==> config.mk <==
export PLATFORM = ihp-sg13g2
export DESIGN_NAME = decode_stage
export DESIGN_NICKNAME = d
export VERILOG_FILES = /design/src/rtl/decode_stage.sv
export SDC_FILE = /design/constraint.sdc
export NUM_CORES = 1
export LEC_CHECK = 0
export BUFFER_PORTS_ARGS = -buffer_cell sg13g2_buf_2
export CORE_MARGIN = 30
export CORE_UTILIZATION = 50
export DETAILED_ROUTE_END_ITERATION = 12
export GPL_ROUTABILITY_DRIVEN = 0
export PLACE_DENSITY = 0.87
export SYNTH_ARGS = -nofsm -noshare
export SYNTH_HDL_FRONTEND = slang
export SYNTH_SLANG_ARGS = --single-unit
export TNS_END_PERCENT = 50
==> constraint.sdc <==
create_clock -name clock -period 2.9 [get_ports clock]
set_clock_uncertainty 0.05 [all_clocks]
set_input_delay 0.58 -clock clock [delete_from_list [all_inputs] [get_ports clock]]
set_output_delay 0.58 -clock clock [all_outputs]
set_load 0.05 [all_outputs]
==> src/rtl/decode_stage.sv <==
// decode_stage: single-entry decode pipeline register between fetch and execute.
// Decodes the opcode class into one-hot control bits, extracts register fields
// and the immediate/target, and inserts a bubble on a load-use dependency.
module decode_stage #(
    parameter int PC_W      = 32,
    parameter int CNT_W     = 16,
    parameter int HAZARD_EN = 1
) (
    input  logic              clock,
    input  logic              reset_n,
    input  logic              flush,
    input  logic              in_valid,
    output logic              in_ready,
    input  logic [31:0]       in_insn,
    input  logic [PC_W-1:0]   in_pc,
    output logic              out_valid,
    input  logic              out_ready,
    output logic [31:0]       out_insn,
    output logic [PC_W-1:0]   out_pc,
    output logic [15:0]       out_ctrl,
    output logic [4:0]        out_rd,
    output logic [4:0]        out_rs,
    output logic [4:0]        out_rt,
    output logic [31:0]       out_imm,
    output logic [26:0]       out_target,
    output logic [CNT_W-1:0]  cnt_insn,
    output logic [CNT_W-1:0]  cnt_bubble,
    output logic              err_illegal
);

    // Control bit positions
    localparam int C_ALU  = 0;
    localparam int C_ADDI = 1;
    localparam int C_SW   = 2;
    localparam int C_LW   = 3;
    localparam int C_J    = 4;
    localparam int C_JR   = 5;
    localparam int C_JAL  = 6;
    localparam int C_BLT  = 7;
    localparam int C_BNE  = 8;
    localparam int C_BEX  = 9;
    localparam int C_SETX = 10;
    localparam int C_ADD  = 11;
    localparam int C_SUB  = 12;
    localparam int C_MUL  = 13;
    localparam int C_DIV  = 14;
    localparam int C_ILL  = 15;

    // Opcode class decode; an illegal opcode or aluop yields only the ILLEGAL bit.
    function automatic logic [15:0] decode_ctrl(input logic [31:0] insn);
        logic [15:0] c;
        c = '0;
        case (insn[31:27])
            5'b00000: begin
                case (insn[6:2])
                    5'b00000: begin c[C_ALU] = 1'b1; c[C_ADD] = 1'b1; end
                    5'b00001: begin c[C_ALU] = 1'b1; c[C_SUB] = 1'b1; end
                    5'b00110: begin c[C_ALU] = 1'b1; c[C_MUL] = 1'b1; end
                    5'b00111: begin c[C_ALU] = 1'b1; c[C_DIV] = 1'b1; end
                    5'b00010, 5'b00011,
                    5'b00100, 5'b00101: c[C_ALU] = 1'b1;
                    default:            c[C_ILL] = 1'b1;
                endcase
            end
            5'b00001: c[C_J]    = 1'b1;
            5'b00010: c[C_BNE]  = 1'b1;
            5'b00011: c[C_JAL]  = 1'b1;
            5'b00100: c[C_JR]   = 1'b1;
            5'b00101: c[C_ADDI] = 1'b1;
            5'b00110: c[C_BLT]  = 1'b1;
            5'b00111: c[C_SW]   = 1'b1;
            5'b01000: c[C_LW]   = 1'b1;
            5'b10101: c[C_SETX] = 1'b1;
            5'b10110: c[C_BEX]  = 1'b1;
            default:  c[C_ILL]  = 1'b1;
        endcase
        return c;
    endfunction

    // True when register r is one of the sources read by insn (class c).
    function automatic logic src_hit(input logic [15:0] c, input logic [31:0] insn,
                                     input logic [4:0] r);
        logic hit;
        hit = 1'b0;
        if (c[C_ALU])
            hit = (insn[21:17] == r) || (insn[16:12] == r);
        if (c[C_ADDI] || c[C_LW])
            hit = (insn[21:17] == r);
        if (c[C_SW] || c[C_BNE] || c[C_BLT])
            hit = (insn[26:22] == r) || (insn[21:17] == r);
        if (c[C_JR])
            hit = (insn[26:22] == r);
        if (c[C_BEX])
            hit = (r == 5'd30);
        return hit;
    endfunction

    // Saturating increment: sticks at all-ones instead of wrapping.
    function automatic logic [CNT_W-1:0] sat_inc(input logic [CNT_W-1:0] c);
        if (c == {CNT_W{1'b1}})
            return c;
        else
            return c + {{(CNT_W-1){1'b0}}, 1'b1};
    endfunction

    logic                vld_p1;
    logic [31:0]         insn_p1;
    logic [PC_W-1:0]     pc_p1;
    logic [15:0]         ctrl_p1;
    logic [4:0]          rd_p1;
    logic [4:0]          rs_p1;
    logic [4:0]          rt_p1;
    logic signed [31:0]  imm_p1;
    logic [26:0]         target_p1;
    logic [CNT_W-1:0]    cnt_insn_q;
    logic [CNT_W-1:0]    cnt_bubble_q;
    logic                err_q;

    logic [15:0]         dec_ctrl;
    logic signed [31:0]  dec_imm;
    logic                hz;
    logic                xfer_in;
    logic                xfer_out;

    assign dec_ctrl = decode_ctrl(in_insn);
    assign dec_imm  = {{15{in_insn[16]}}, in_insn[16:0]};

    // Load-use interlock: a held LW whose destination feeds the incoming instruction.
    assign hz = (HAZARD_EN != 0) && vld_p1 && ctrl_p1[C_LW] && in_valid &&
                (rd_p1 != 5'd0) && src_hit(dec_ctrl, in_insn, rd_p1);

    assign in_ready = (!vld_p1 || out_ready) && !hz && !flush;
    assign xfer_in  = in_valid && in_ready;
    assign xfer_out = vld_p1 && out_ready;

    // Stage p0 -> p1: flush drains, accept loads, drain without accept makes a bubble.
    always_ff @(posedge clock or negedge reset_n) begin
        if (!reset_n) begin
            vld_p1    <= 1'b0;
            insn_p1   <= '0;
            pc_p1     <= '0;
            ctrl_p1   <= '0;
            rd_p1     <= '0;
            rs_p1     <= '0;
            rt_p1     <= '0;
            imm_p1    <= '0;
            target_p1 <= '0;
        end else if (flush) begin
            vld_p1    <= 1'b0;
        end else if (xfer_in) begin
            vld_p1    <= 1'b1;
            insn_p1   <= in_insn;
            pc_p1     <= in_pc;
            ctrl_p1   <= dec_ctrl;
            rd_p1     <= in_insn[26:22];
            rs_p1     <= in_insn[21:17];
            rt_p1     <= in_insn[16:12];
            imm_p1    <= dec_imm;
            target_p1 <= in_insn[26:0];
        end else if (xfer_out) begin
            vld_p1    <= 1'b0;
        end
    end

    // Statistics: accepted instructions, hazard bubbles, sticky illegal flag.
    always_ff @(posedge clock or negedge reset_n) begin
        if (!reset_n) begin
            cnt_insn_q   <= '0;
            cnt_bubble_q <= '0;
            err_q        <= 1'b0;
        end else if (!flush) begin
            if (xfer_in)
                cnt_insn_q <= sat_inc(cnt_insn_q);
            if (hz && out_ready)
                cnt_bubble_q <= sat_inc(cnt_bubble_q);
            if (xfer_in && dec_ctrl[C_ILL])
                err_q <= 1'b1;
        end
    end

    assign out_valid   = vld_p1;
    assign out_insn    = insn_p1;
    assign out_pc      = pc_p1;
    assign out_ctrl    = ctrl_p1;
    assign out_rd      = rd_p1;
    assign out_rs      = rs_p1;
    assign out_rt      = rt_p1;
    assign out_imm     = imm_p1;
    assign out_target  = target_p1;
    assign cnt_insn    = cnt_insn_q;
    assign cnt_bubble  = cnt_bubble_q;
    assign err_illegal = err_q;

endmodule
==> ihp-sg13g2_excerpts/config.mk <==
# From ihp-sg13g2/config.mk (excerpt)
# The design's config.mk overrides what is set with ?=.
export DONT_USE_CELLS += \
sg13g2_lgcp_1 \
sg13g2_sighold \
sg13g2_slgcp_1 \
sg13g2_dfrbp_2
export MIN_ROUTING_LAYER    ?= Metal2
export MAX_ROUTING_LAYER    ?= Metal5
==> ihp-sg13g2_excerpts/tech.lef <==
# From ihp-sg13g2/lef/sg13g2_tech.lef (excerpt)
LAYER Metal1
  TYPE ROUTING ;
  DIRECTION HORIZONTAL ;
  PITCH 0.42 ;
  WIDTH 0.16 ;
END Metal1
LAYER Metal2
  TYPE ROUTING ;
  DIRECTION VERTICAL ;
  PITCH 0.48 ;
  WIDTH 0.20 ;
END Metal2
LAYER Metal3
  TYPE ROUTING ;
  DIRECTION HORIZONTAL ;
  PITCH 0.42 ;
  WIDTH 0.20 ;
END Metal3
LAYER Metal4
  TYPE ROUTING ;
  DIRECTION VERTICAL ;
  PITCH 0.48 ;
  WIDTH 0.20 ;
END Metal4
LAYER Metal5
  TYPE ROUTING ;
  DIRECTION HORIZONTAL ;
  PITCH 0.42 ;
  WIDTH 0.20 ;
END Metal5
# From ihp-sg13g2/lef/sg13g2_stdcell.lef (excerpt)
SITE CoreSite
  CLASS CORE ;
  SIZE 0.48 BY 3.78 ;
END CoreSite
==> ihp-sg13g2_excerpts/setRC.tcl <==
# From ihp-sg13g2/setRC.tcl (excerpt)
# Resistance in kohm and capacitance in pF, per um of wire. Final timing uses extracted values instead.
set_layer_rc -layer Metal2 -resistance 2.53519E-03 -capacitance 1.69121E-04
set_layer_rc -layer Metal3 -resistance 1.54329E-03 -capacitance 1.82832E-04
set_layer_rc -layer Metal4 -resistance 6.31424E-04 -capacitance 1.66454E-04
set_layer_rc -layer Metal5 -resistance 6.84051E-04 -capacitance 8.57431E-05
set_wire_rc -signal -resistance 2.07259E-03 -capacitance 1.73072E-04
set_wire_rc -clock -resistance 2.48603E-03 -capacitance 1.44812E-04
==> ihp-sg13g2_excerpts/cells.lib <==
/* Parts of the Liberty data used for synthesis and timing (excerpt, values as in the source).
   Cells: for some kinds of gate, the type with the most total area after synthesis. Some cells of
   the worst setup path after layout are included. Some of that path's arcs have their delay table,
   in full. The other tables are samples, cut to their first index points. Other cells, attributes
   and tables are omitted. */
/* ihp-sg13g2/lib/sg13g2_stdcell_typ_1p20V_25C.lib */
library (sg13g2_stdcell_typ_1p20V_25C) {
  delay_model : table_lookup;
  capacitive_load_unit (1,pf);
  leakage_power_unit : "1pW";
  time_unit : "1ns";
  voltage_unit : "1V";
  nom_temperature : 25;
  nom_voltage : 1.2;
  operating_conditions (sg13g2_stdcell_typ_1p20V_25C) {
    process : 1;
    temperature : 25;
    voltage : 1.2;
  }
  power_lut_template (POWER_7x7ds1) {
    variable_1 : input_transition_time;
    variable_2 : total_output_net_capacitance;
  }
  lu_table_template (TIMING_DELAY_7x7ds1) {
    variable_1 : input_net_transition;
    variable_2 : total_output_net_capacitance;
  }
  power_lut_template (passive_POWER_7x1ds1) {
    variable_1 : input_transition_time;
  }
  cell (sg13g2_a21oi_1) {
    area : 9.072;
    pin (Y) {
      direction : "output";
      function : "!((A1*A2)+B1)";
      timing () {
        related_pin : "A2";
        timing_sense : negative_unate;
        timing_type : combinational;
        cell_rise (TIMING_DELAY_7x7ds1) {
          index_1 ("0.0186, 0.0966, 0.174, 0.3294, 0.6408, 1.263, 2.5074");
          index_2 ("0.001, 0.0234, 0.039, 0.0648, 0.108, 0.18, 0.3");
          values ( \
            "0.0549455, 0.186451, 0.276798, 0.42621, 0.675843, 1.09195, 1.7847", \
            "0.0831245, 0.219637, 0.310125, 0.459486, 0.709508, 1.12567, 1.81979", \
            "0.100136, 0.247476, 0.338835, 0.488364, 0.738427, 1.15533, 1.84734", \
            "0.12236, 0.296557, 0.393826, 0.546295, 0.796906, 1.21322, 1.90683", \
            "0.149599, 0.375366, 0.487611, 0.654506, 0.914106, 1.33362, 2.02739", \
            "0.180584, 0.486707, 0.627909, 0.826543, 1.11728, 1.56075, 2.26428", \
            "0.221985, 0.635455, 0.826465, 1.08257, 1.43728, 1.94731, 2.70578" \
          );
        }
      }
    }
    pin (A1) {
      direction : "input";
      capacitance : 0.00301392;
    }
    pin (A2) {
      direction : "input";
      capacitance : 0.00304949;
    }
    pin (B1) {
      direction : "input";
      capacitance : 0.00287829;
    }
  }
  cell (sg13g2_buf_1) {
    area : 7.2576;
    cell_leakage_power : 110.317;
    pin (X) {
      direction : "output";
      function : "A";
    }
    pin (A) {
      direction : "input";
      capacitance : 0.00226339;
    }
  }
  cell (sg13g2_dfrbpq_1) {
    area : 48.9888;
    cell_leakage_power : 510.516;
    pin (Q) {
      direction : "output";
      function : "IQ";
    }
    pin (CLK) {
      direction : "input";
      capacitance : 0.00276968;
      internal_power () {
        rise_power (passive_POWER_7x1ds1) {
          index_1 ("0.0186, 0.0966, 0.174");
          values ( \
            "0.0110468, 0.0106605, 0.0106869" \
          );
        }
      }
    }
    pin (D) {
      direction : "input";
      capacitance : 0.00141962;
    }
    pin (RESET_B) {
      direction : "input";
      capacitance : 0.00508666;
    }
    ff (IQ,IQN) {
      clear : "RESET_B'";
      clocked_on : "CLK";
      next_state : "D";
    }
  }
  cell (sg13g2_mux2_1) {
    area : 18.144;
    cell_leakage_power : 246.339;
    pin (X) {
      direction : "output";
      function : "(!S*A0)+(S*A1)";
      internal_power () {
        related_pin : "S";
        rise_power (POWER_7x7ds1) {
          index_1 ("0.0186, 0.0966, 0.174");
          index_2 ("0.001, 0.0234");
          values ( \
            "0.00907677, 0.00945737", \
            "0.00898543, 0.00934673", \
            "0.00895423, 0.00924473" \
          );
        }
      }
    }
    pin (A0) {
      direction : "input";
      capacitance : 0.00278055;
    }
    pin (A1) {
      direction : "input";
      capacitance : 0.00288461;
    }
    pin (S) {
      direction : "input";
      capacitance : 0.00505031;
    }
  }
  cell (sg13g2_nand4_1) {
    area : 10.8864;
    pin (Y) {
      direction : "output";
      function : "!(A*B*C*D)";
      timing () {
        related_pin : "A";
        timing_sense : negative_unate;
        timing_type : combinational;
        cell_fall (TIMING_DELAY_7x7ds1) {
          index_1 ("0.0186, 0.0966, 0.174, 0.3294, 0.6408, 1.263, 2.5074");
          index_2 ("0.001, 0.0234, 0.039, 0.0648, 0.108, 0.18, 0.3");
          values ( \
            "0.0571422, 0.23621, 0.358715, 0.560983, 0.899797, 1.46363, 2.40448", \
            "0.0832838, 0.269501, 0.392465, 0.595222, 0.934148, 1.49842, 2.43911", \
            "0.101703, 0.302745, 0.426483, 0.629321, 0.968394, 1.53301, 2.47339", \
            "0.128065, 0.362824, 0.492718, 0.69756, 1.03638, 1.60097, 2.54196", \
            "0.166688, 0.458366, 0.607765, 0.829731, 1.17673, 1.74079, 2.68016", \
            "0.222943, 0.598115, 0.783269, 1.04512, 1.43144, 2.02012, 2.9652", \
            "0.306275, 0.798252, 1.03454, 1.36326, 1.83016, 2.50546, 3.51282" \
          );
        }
      }
    }
    pin (A) {
      direction : "input";
      capacitance : 0.00287103;
    }
    pin (B) {
      direction : "input";
      capacitance : 0.00301034;
    }
    pin (C) {
      direction : "input";
      capacitance : 0.00302907;
    }
    pin (D) {
      direction : "input";
      capacitance : 0.00299934;
    }
  }
  cell (sg13g2_nor2b_1) {
    area : 9.072;
    pin (Y) {
      direction : "output";
      function : "!(A+!B_N)";
      timing () {
        related_pin : "A";
        timing_sense : negative_unate;
        timing_type : combinational;
        cell_fall (TIMING_DELAY_7x7ds1) {
          index_1 ("0.0186, 0.0966, 0.174, 0.3294, 0.6408, 1.263, 2.5074");
          index_2 ("0.001, 0.0234, 0.039, 0.0648, 0.108, 0.18, 0.3");
          values ( \
            "0.0218649, 0.0737125, 0.108211, 0.165156, 0.260477, 0.419347, 0.684112", \
            "0.0430792, 0.119788, 0.157283, 0.215415, 0.310776, 0.469645, 0.734273", \
            "0.0544813, 0.15415, 0.198173, 0.261727, 0.359744, 0.518857, 0.783385", \
            "0.0687593, 0.205549, 0.262289, 0.339516, 0.449647, 0.615229, 0.880707", \
            "0.0872191, 0.280762, 0.358065, 0.460062, 0.597672, 0.79008, 1.07372", \
            "0.108967, 0.384378, 0.495463, 0.635317, 0.822715, 1.06855, 1.40809", \
            "0.130693, 0.515384, 0.677396, 0.882971, 1.1426, 1.48354, 1.92662" \
          );
        }
      }
    }
    pin (A) {
      direction : "input";
      capacitance : 0.00292348;
    }
    pin (B_N) {
      direction : "input";
      capacitance : 0.00226593;
    }
  }
}
[Word level (Yosys, flattened, before mapping)]
Cells that the tools add are included.
Storage, ports and cells
  flip-flop bits (word level): 173
  latch bits: 0
  memory bits (writable): 0
  memory bits (read-only): 0
  bits of input ports: 69
  output and inout port bits: 189
  logic and storage cells: 96
  memories: 0
Operators by class
  add/subtract/negate cells: 2
  multipliers: 0
  div/mod/pow operators: 0
  magnitude comparators: 0
  equality and inequality tests: 23
  shift operators: 0
  mux-type cells: 27
  bitwise operators: 3
  reduce and logical (&&, ||, !) cells: 29
Operators with widths (count)
  $eq 5x3->1 const B: 8
  $add 16x1->16 const B: 2
  $eq 16x16->1 const B: 2
  $mux 1: 25
  $eq 5x2->1 const B: 4
  $eq 5x5->1: 3
  $eq 5x5->1 const B: 3
  $eq 5x1->1 const B: 2
  $logic_and 1x1->1: 10
  $logic_not 5->1: 2
  $reduce_or 10->1: 1
  $reduce_or 8->1: 1
  $logic_or 1x1->1: 6
  $reduce_and 3->1: 2
  $eq 5x4->1 const B: 1
  $reduce_bool 5->1: 1
  $mux 4: 1
  $reduce_and 2->1: 2
  $logic_not 1->1: 3
  $not 1->1: 3
  $reduce_bool 3->1: 1
  $pmux 1 s2: 1

[Longest topological paths before layout]
  depth in word-level cells: 16
  depth in mapped cells: 12
  depth with buffers taken out: 7

[Least setup slack after synthesis]
OpenSTA, ideal clock, no wires.
  kind: input to output
  start: input in_insn[30]
  end: output in_ready
  arrival: 1.538 ns
  data required time: 2.270 ns
  slack: 0.732 ns
  cell stages on the path: 8
  buffers on the path: 2
  cell sequence: buf_4 > or3_1 > buf_4 > nor4_2 > nor3_1 > or2_1 > a21oi_1 > nor2b_1
Between the ends
  word-level cells in the longest chain between the ends: 11
  elaborated cells between the ends (all ways): 28
  those cells by class: 7 x eq/ne; 13 x mux; 8 x reduce/logical
RTL lines
  from (decl): RTL line 14  | input logic [31:0] in_insn,
  $logic_not 5->1, or another cell as far along: RTL line 53  | case (insn[31:27])
  $mux 1: RTL line 53
  $mux 1, or another cell as far along: RTL line 85  | if (c[C_ALU])
  $mux 1 / $logic_or 1x1->1 (equally long branches): RTL line 87, 89
  $mux 1: RTL line 89  | if (c[C_SW] || c[C_BNE] || c[C_BLT])
  $mux 1: RTL line 91  | if (c[C_JR])
  $mux 1 (*): RTL line 93  | if (c[C_BEX])
  $logic_and 1x1->1 (*): RTL line 130  | (rd_p1 != 5'd0) && src_hit(dec_ctrl, in_insn, rd_p1);
  $logic_not 1->1 (*): RTL line 132  | assign in_ready = (!vld_p1 || out_ready) && !hz && !flush;
  $logic_and 1x1->1 (*) (2 in series): RTL line 132
  to (decl): RTL line 13  | output logic in_ready,
Every way passes the cells marked *; elsewhere a longest branch is shown, timed or not.

[Final worst setup path]
Ends and elaborated chain as after synthesis.

[Use of the excerpt's cells after synthesis]
Cells by type
  dfrbpq_1: count 114, area of all instances 5584.7 µm²
  mux2_1: count 79, area of all instances 1433.4 µm²
  buf_1: count 80, area of all instances 580.6 µm²
  nand4_1: count 12, area of all instances 130.6 µm²
  a21oi_1: count 4, area of all instances 36.3 µm²
  nor2b_1: count 3, area of all instances 27.2 µm²
  types not in the excerpt (23): count 197, area of all instances 2159.1 µm²
  all cells: count 489, area of all instances 9952.0 µm²

[Slew, load and delay along the final worst setup path]
With extracted wires. A load is pins plus wire; the timer also models wire resistance, so a delay can differ from the table's value at that load.
Start of the path
  kind: input to output
  input arrival: 0.5800 ns
Arcs
  buf_2: timing arc A -> X, edges fall -> fall, wire delay to the input 0.0001 ns, slew at the input 0.0001 ns, fanout 8, output load 0.0306 pF, cell delay 0.0917 ns
  or3_1: timing arc A -> X, edges fall -> fall, wire delay to the input 0.0003 ns, slew at the input 0.0584 ns, fanout 6, output load 0.0296 pF, cell delay 0.2365 ns
  nor4_2: timing arc C -> Y, edges fall -> rise, wire delay to the input 0.0007 ns, slew at the input 0.1108 ns, fanout 3, output load 0.0177 pF, cell delay 0.2198 ns
  nand4_1: timing arc A -> Y, edges rise -> fall, wire delay to the input 0.0003 ns, slew at the input 0.2057 ns, fanout 2, output load 0.0074 pF, cell delay 0.1660 ns
  and3_1: timing arc B -> X, edges fall -> fall, wire delay to the input 0.0000 ns, slew at the input 0.1377 ns, fanout 1, output load 0.0042 pF, cell delay 0.1238 ns
  a21oi_1: timing arc A2 -> Y, edges fall -> rise, wire delay to the input 0.0000 ns, slew at the input 0.0276 ns, fanout 2, output load 0.0091 pF, cell delay 0.1062 ns
  nor2b_1: timing arc A -> Y, edges rise -> fall, wire delay to the input 0.0001 ns, slew at the input 0.1240 ns, fanout 1, output load 0.0059 pF, cell delay 0.0656 ns
  buf_2: timing arc A -> X, edges fall -> fall, wire delay to the input 0.0001 ns, slew at the input 0.0435 ns, fanout 1, output load 0.0615 pF, cell delay 0.1500 ns
At the end point
  arrival: 1.7428 ns
  data required time: 2.2700 ns
  slack: 0.5272 ns

==> metrics.yaml <==
clocking:
  post_cts.repair.setup_buffers: 0
  cts.path.max_buffers: 3
  clock_latency_ns: 0.36
  clkSlewWorstSetupHoldPaths_ns: 0.02
  clkSinkCount: 114
  clock-root-buffer: "sg13g2_buf_8"
  htree_levels: 5
  tritoncts: "done"
  postCtsResizedCells: 0
  cts_buffers: 49
  holdBufCountCts: 0
setup_path:
  capture_point_of_the_worst_path: "in_ready"
  criticalPathCategory: "in -> out"
  critical-path-slowest-cell: "sg13g2_or3_1"
  crit_chain: "buf_2 > or3_1 > nor4_2 > nand4_1 > and3_1 > a21oi_1 > nor2b_1 > buf_2"
  cp-end-kind: "primary output"
  cp-startpoint: "in_insn[30]"
  most_used_cell_along_the_critical_path: "sg13g2_buf_2"
  worstPathMaxFanout: 8
  cpLargestDelayFamily: "simple AND/OR/NAND/NOR gates"
  reg_to_reg_end: "cnt_insn[3]"
  crit_path_required_time_ns: 2.27
  r2r_cells: 11
  r2r_setup_slack_ns: 0.94
  setup.worst_path.start_class: "input pin"
  worstPathArrival_ns: 1.74
  critical_path_s_largest_stage_delay_ns: 0.24
  worst-path-buf-inv: 2
  crit-reg2reg-launch: "out_insn[25]"
  critical_path_depth: 8
synth:
  number_of_synthesized_register_bits: 114
  dominant_combinational_cell_family_by_area_after_synthesis: "multiplexers"
  synthDominantCellAreaShare: 0.561
  synth_compound_gate_area_share: 0.0173
  yosysWarningCount: 1
  synthesized_area_fraction_occupied_by_xor_and_xnor_cells: 0.0569
  most_instantiated_cells_after_synthesis: "114 x sg13g2_dfrbpq_1, 80 x sg13g2_buf_1, 79 x sg13g2_mux2_1"
  synth_simple_gate_area_frac: 0.114
  syn-num-nets: 558
  synth_cells: 489
  yosysTopAreaCell: "sg13g2_dfrbpq_1"
  syn-cell-area_um2: 9950
  post-synth-top-count-cell: "sg13g2_dfrbpq_1"
  synth-seq-area-share: 0.561
  ys.flop_type: "sg13g2_dfrbpq_1"
  post_synth_main_area_contributors: "sg13g2_dfrbpq_1 56%, sg13g2_mux2_1 14%, sg13g2_buf_1 5.8%"
  post_synth.cell_area_avg_um2: 20.4
  synth.area.mux_share: 0.144
  synth_cell_types: 29
global_routing:
  via_count_of_the_first_global_routing_pass: 4552
  grt_util_all_layers: 0.0839
  global_route_wire_length_before_repair_um: 36800
  antenna_found_initial: 0
  maximum_number_of_pins_on_one_net_before_global_route_repair: 17
  grt.overflow.total: 0
route:
  remaining_drc_errors: 0
  dr.pass1.iters: 4
  metal3_length_um: 11800
  metal4_length_um: 264
  drt-metal2-wl_um: 13900
  wl_per_cell_um: 34.6
  drtAntennaViolNets: 0
  routed-via-count: 4231
  post_drt_via_cell_ratio: 5.63
  detailedRoute.firstIterationViolations: 234
  drt-total-wl_um: 26000
die:
  top_level_ports: 258
  dieHeight_um: 201
  chipWidth_um: 201
  fp-row-count: 37
  floorplan.initialDensity: 0.506
  core-area_um2: 19700
  tapCellCount: 0
  floorplan.die_area_um2: 40400
final_layout:
  layout.nets: 809
  final.fill_count: 856
  ant_diodes: 0
  drive_gt1_frac: 0.414
  layout-area-overhead-vs-synth_pct: 33.0
status:
  violated_checks: "max-fanout violations"
  run_status: "complete, but fails checks"
timing:
  period_share: 0.818
  setup_viol: 0
  finalHoldViolCount: 0
  timing_limited_maximum_frequency_mhz: 421
  timing_worst_slew_pin_value_ns: 0.424
  fanout_violations: 1
  unrepaired_setup_endpoints_after_global_routing: "no"
  fin_setup_tns_ns: 0
  timing.final.ws_setup_ns: 0.527
  max_slew_margin: 0.831
  final_max_slew_viol_count: 0
  period_minus_slack_ns: 2.37
placement:
  place_hpwl_um: 21200
  port_buffers: 257
  post-place-ws_ns: 0.546
min_path:
  worstHoldPathType: "reg -> reg"
power_and_ir_drop:
  power.density_cell_area_nw_per_um2: 463
  p_leak_nw: 529
  power.ir.vdd_worst_uv: 5460
job:
  max_cap_violations: 0
-- power breakdown --
| group | internal, mW | switching [mW] | total [mW] |
|---|---|---|---|
| sequential | 2.37 | 0.112 | 2.48 |
| clock | 1.65 | 0.649 | 2.29 |
| combinational | 0.402 | 0.955 | 1.36 |
| total | 4.42 | 1.72 | 6.13 |
-- cell families (layout without fill, tap and decap cells) --
logic type / count (synthesis) / in the layout
multiplexers: 79 / 79
XOR/XNOR: 39 / 39
AO/OA/AOI/OAI: 18 / 18
buffers and inverters: 121 / 384
flip-flops: 114 / 114
AND/OR/NAND/NOR: 118 / 118
-- worst min path at each step --
stage	from	endpoint	slack, ns	depth (start not counted)
2_1_floorplan	cnt_bubble[9]	cnt_bubble[9]	0.36	1
3_3_place_gp	err_illegal	err_illegal	0.23	1
3_5_place_dp	cnt_bubble[3]	cnt_bubble[3]	0.23	1
4_1_cts	err_illegal	err_illegal	0.25	1
5_1_grt	cnt_bubble[3]	cnt_bubble[3]	0.26	1
6_report	err_illegal	err_illegal	0.25	1
-- layout make-up --
type	count	area, um^2	share of cell area
inverter	20	109	0.00822
sequential	114	5580	0.422
clock inverter	14	76.2	0.00576
multi-input combinational	254	3300	0.249
timing repair buffer	301	2660	0.201
clock buffer	49	1500	0.114
-- worst register-to-register path, stage delays in order, from the launching register on --
cell	delay [ns]
sg13g2_dfrbpq_1	0.24
sg13g2_buf_1	0.15
sg13g2_xor2_1	0.15
sg13g2_nor3_1	0.07
sg13g2_nand4_1	0.06
sg13g2_nand3_1	0.15
sg13g2_o21ai_1	0.15
sg13g2_buf_2	0.18
sg13g2_buf_2	0.15
sg13g2_buf_1	0.19
sg13g2_nand4_1	0.17
sg13g2_xnor2_1	0.12
-- through the flow --
| stage | cells | hold slack (ns) | total power [mW] | area, um^2 | util |
|---|---|---|---|---|---|
| 4_1_cts | 752 | 0.245 | 6.17 | 13200 | 0.673 |
| 3_3_place_gp | 689 | 0.226 | 3.84 | 11700 | 0.593 |
| 2_1_floorplan | 489 | 0.363 | 3.48 | 9950 | - |
| 5_1_grt | 752 | 0.262 | 6.32 | 13200 | 0.673 |
| 6_report | 752 | 0.247 | 6.13 | 13200 | 0.673 |
| 3_5_place_dp | 689 | 0.229 | 3.86 | 11700 | 0.593 |
-- metal layers --
layer | GRT usage | share of wire | up-vias
Metal2 | 0.209 | 0.53 | 1977
Metal1 | - | - | 2190
Metal3 | 0.134 | 0.45 | 64
Metal5 | 0 | 0 | -
Metal4 | 0.00111 | 0.010 | 0
-- state kept, by name, indices dropped and copies added (netlist names) --
signal	count
out_valid	1
cnt_bubble	16
cnt_insn	16
err_illegal	1
out_pc	32
out_ctrl	16
out_insn	32
-- layout by cell type, fill, tap and decap left out, types with 12 or more instances in the layout --
cell             instances
sg13g2_inv_1            34
sg13g2_buf_1            40
sg13g2_buf_16           16
sg13g2_nand3_1          18
sg13g2_xnor2_1          24
sg13g2_o21ai_1          12
sg13g2_nor2_1           25
sg13g2_mux2_1           79
sg13g2_xor2_1           15
sg13g2_buf_2           260
sg13g2_buf_8            33
sg13g2_nand4_1          12
sg13g2_dfrbpq_1        114
sg13g2_nor3_1           13
Note: power is estimated with default switching activity, not from simulation.
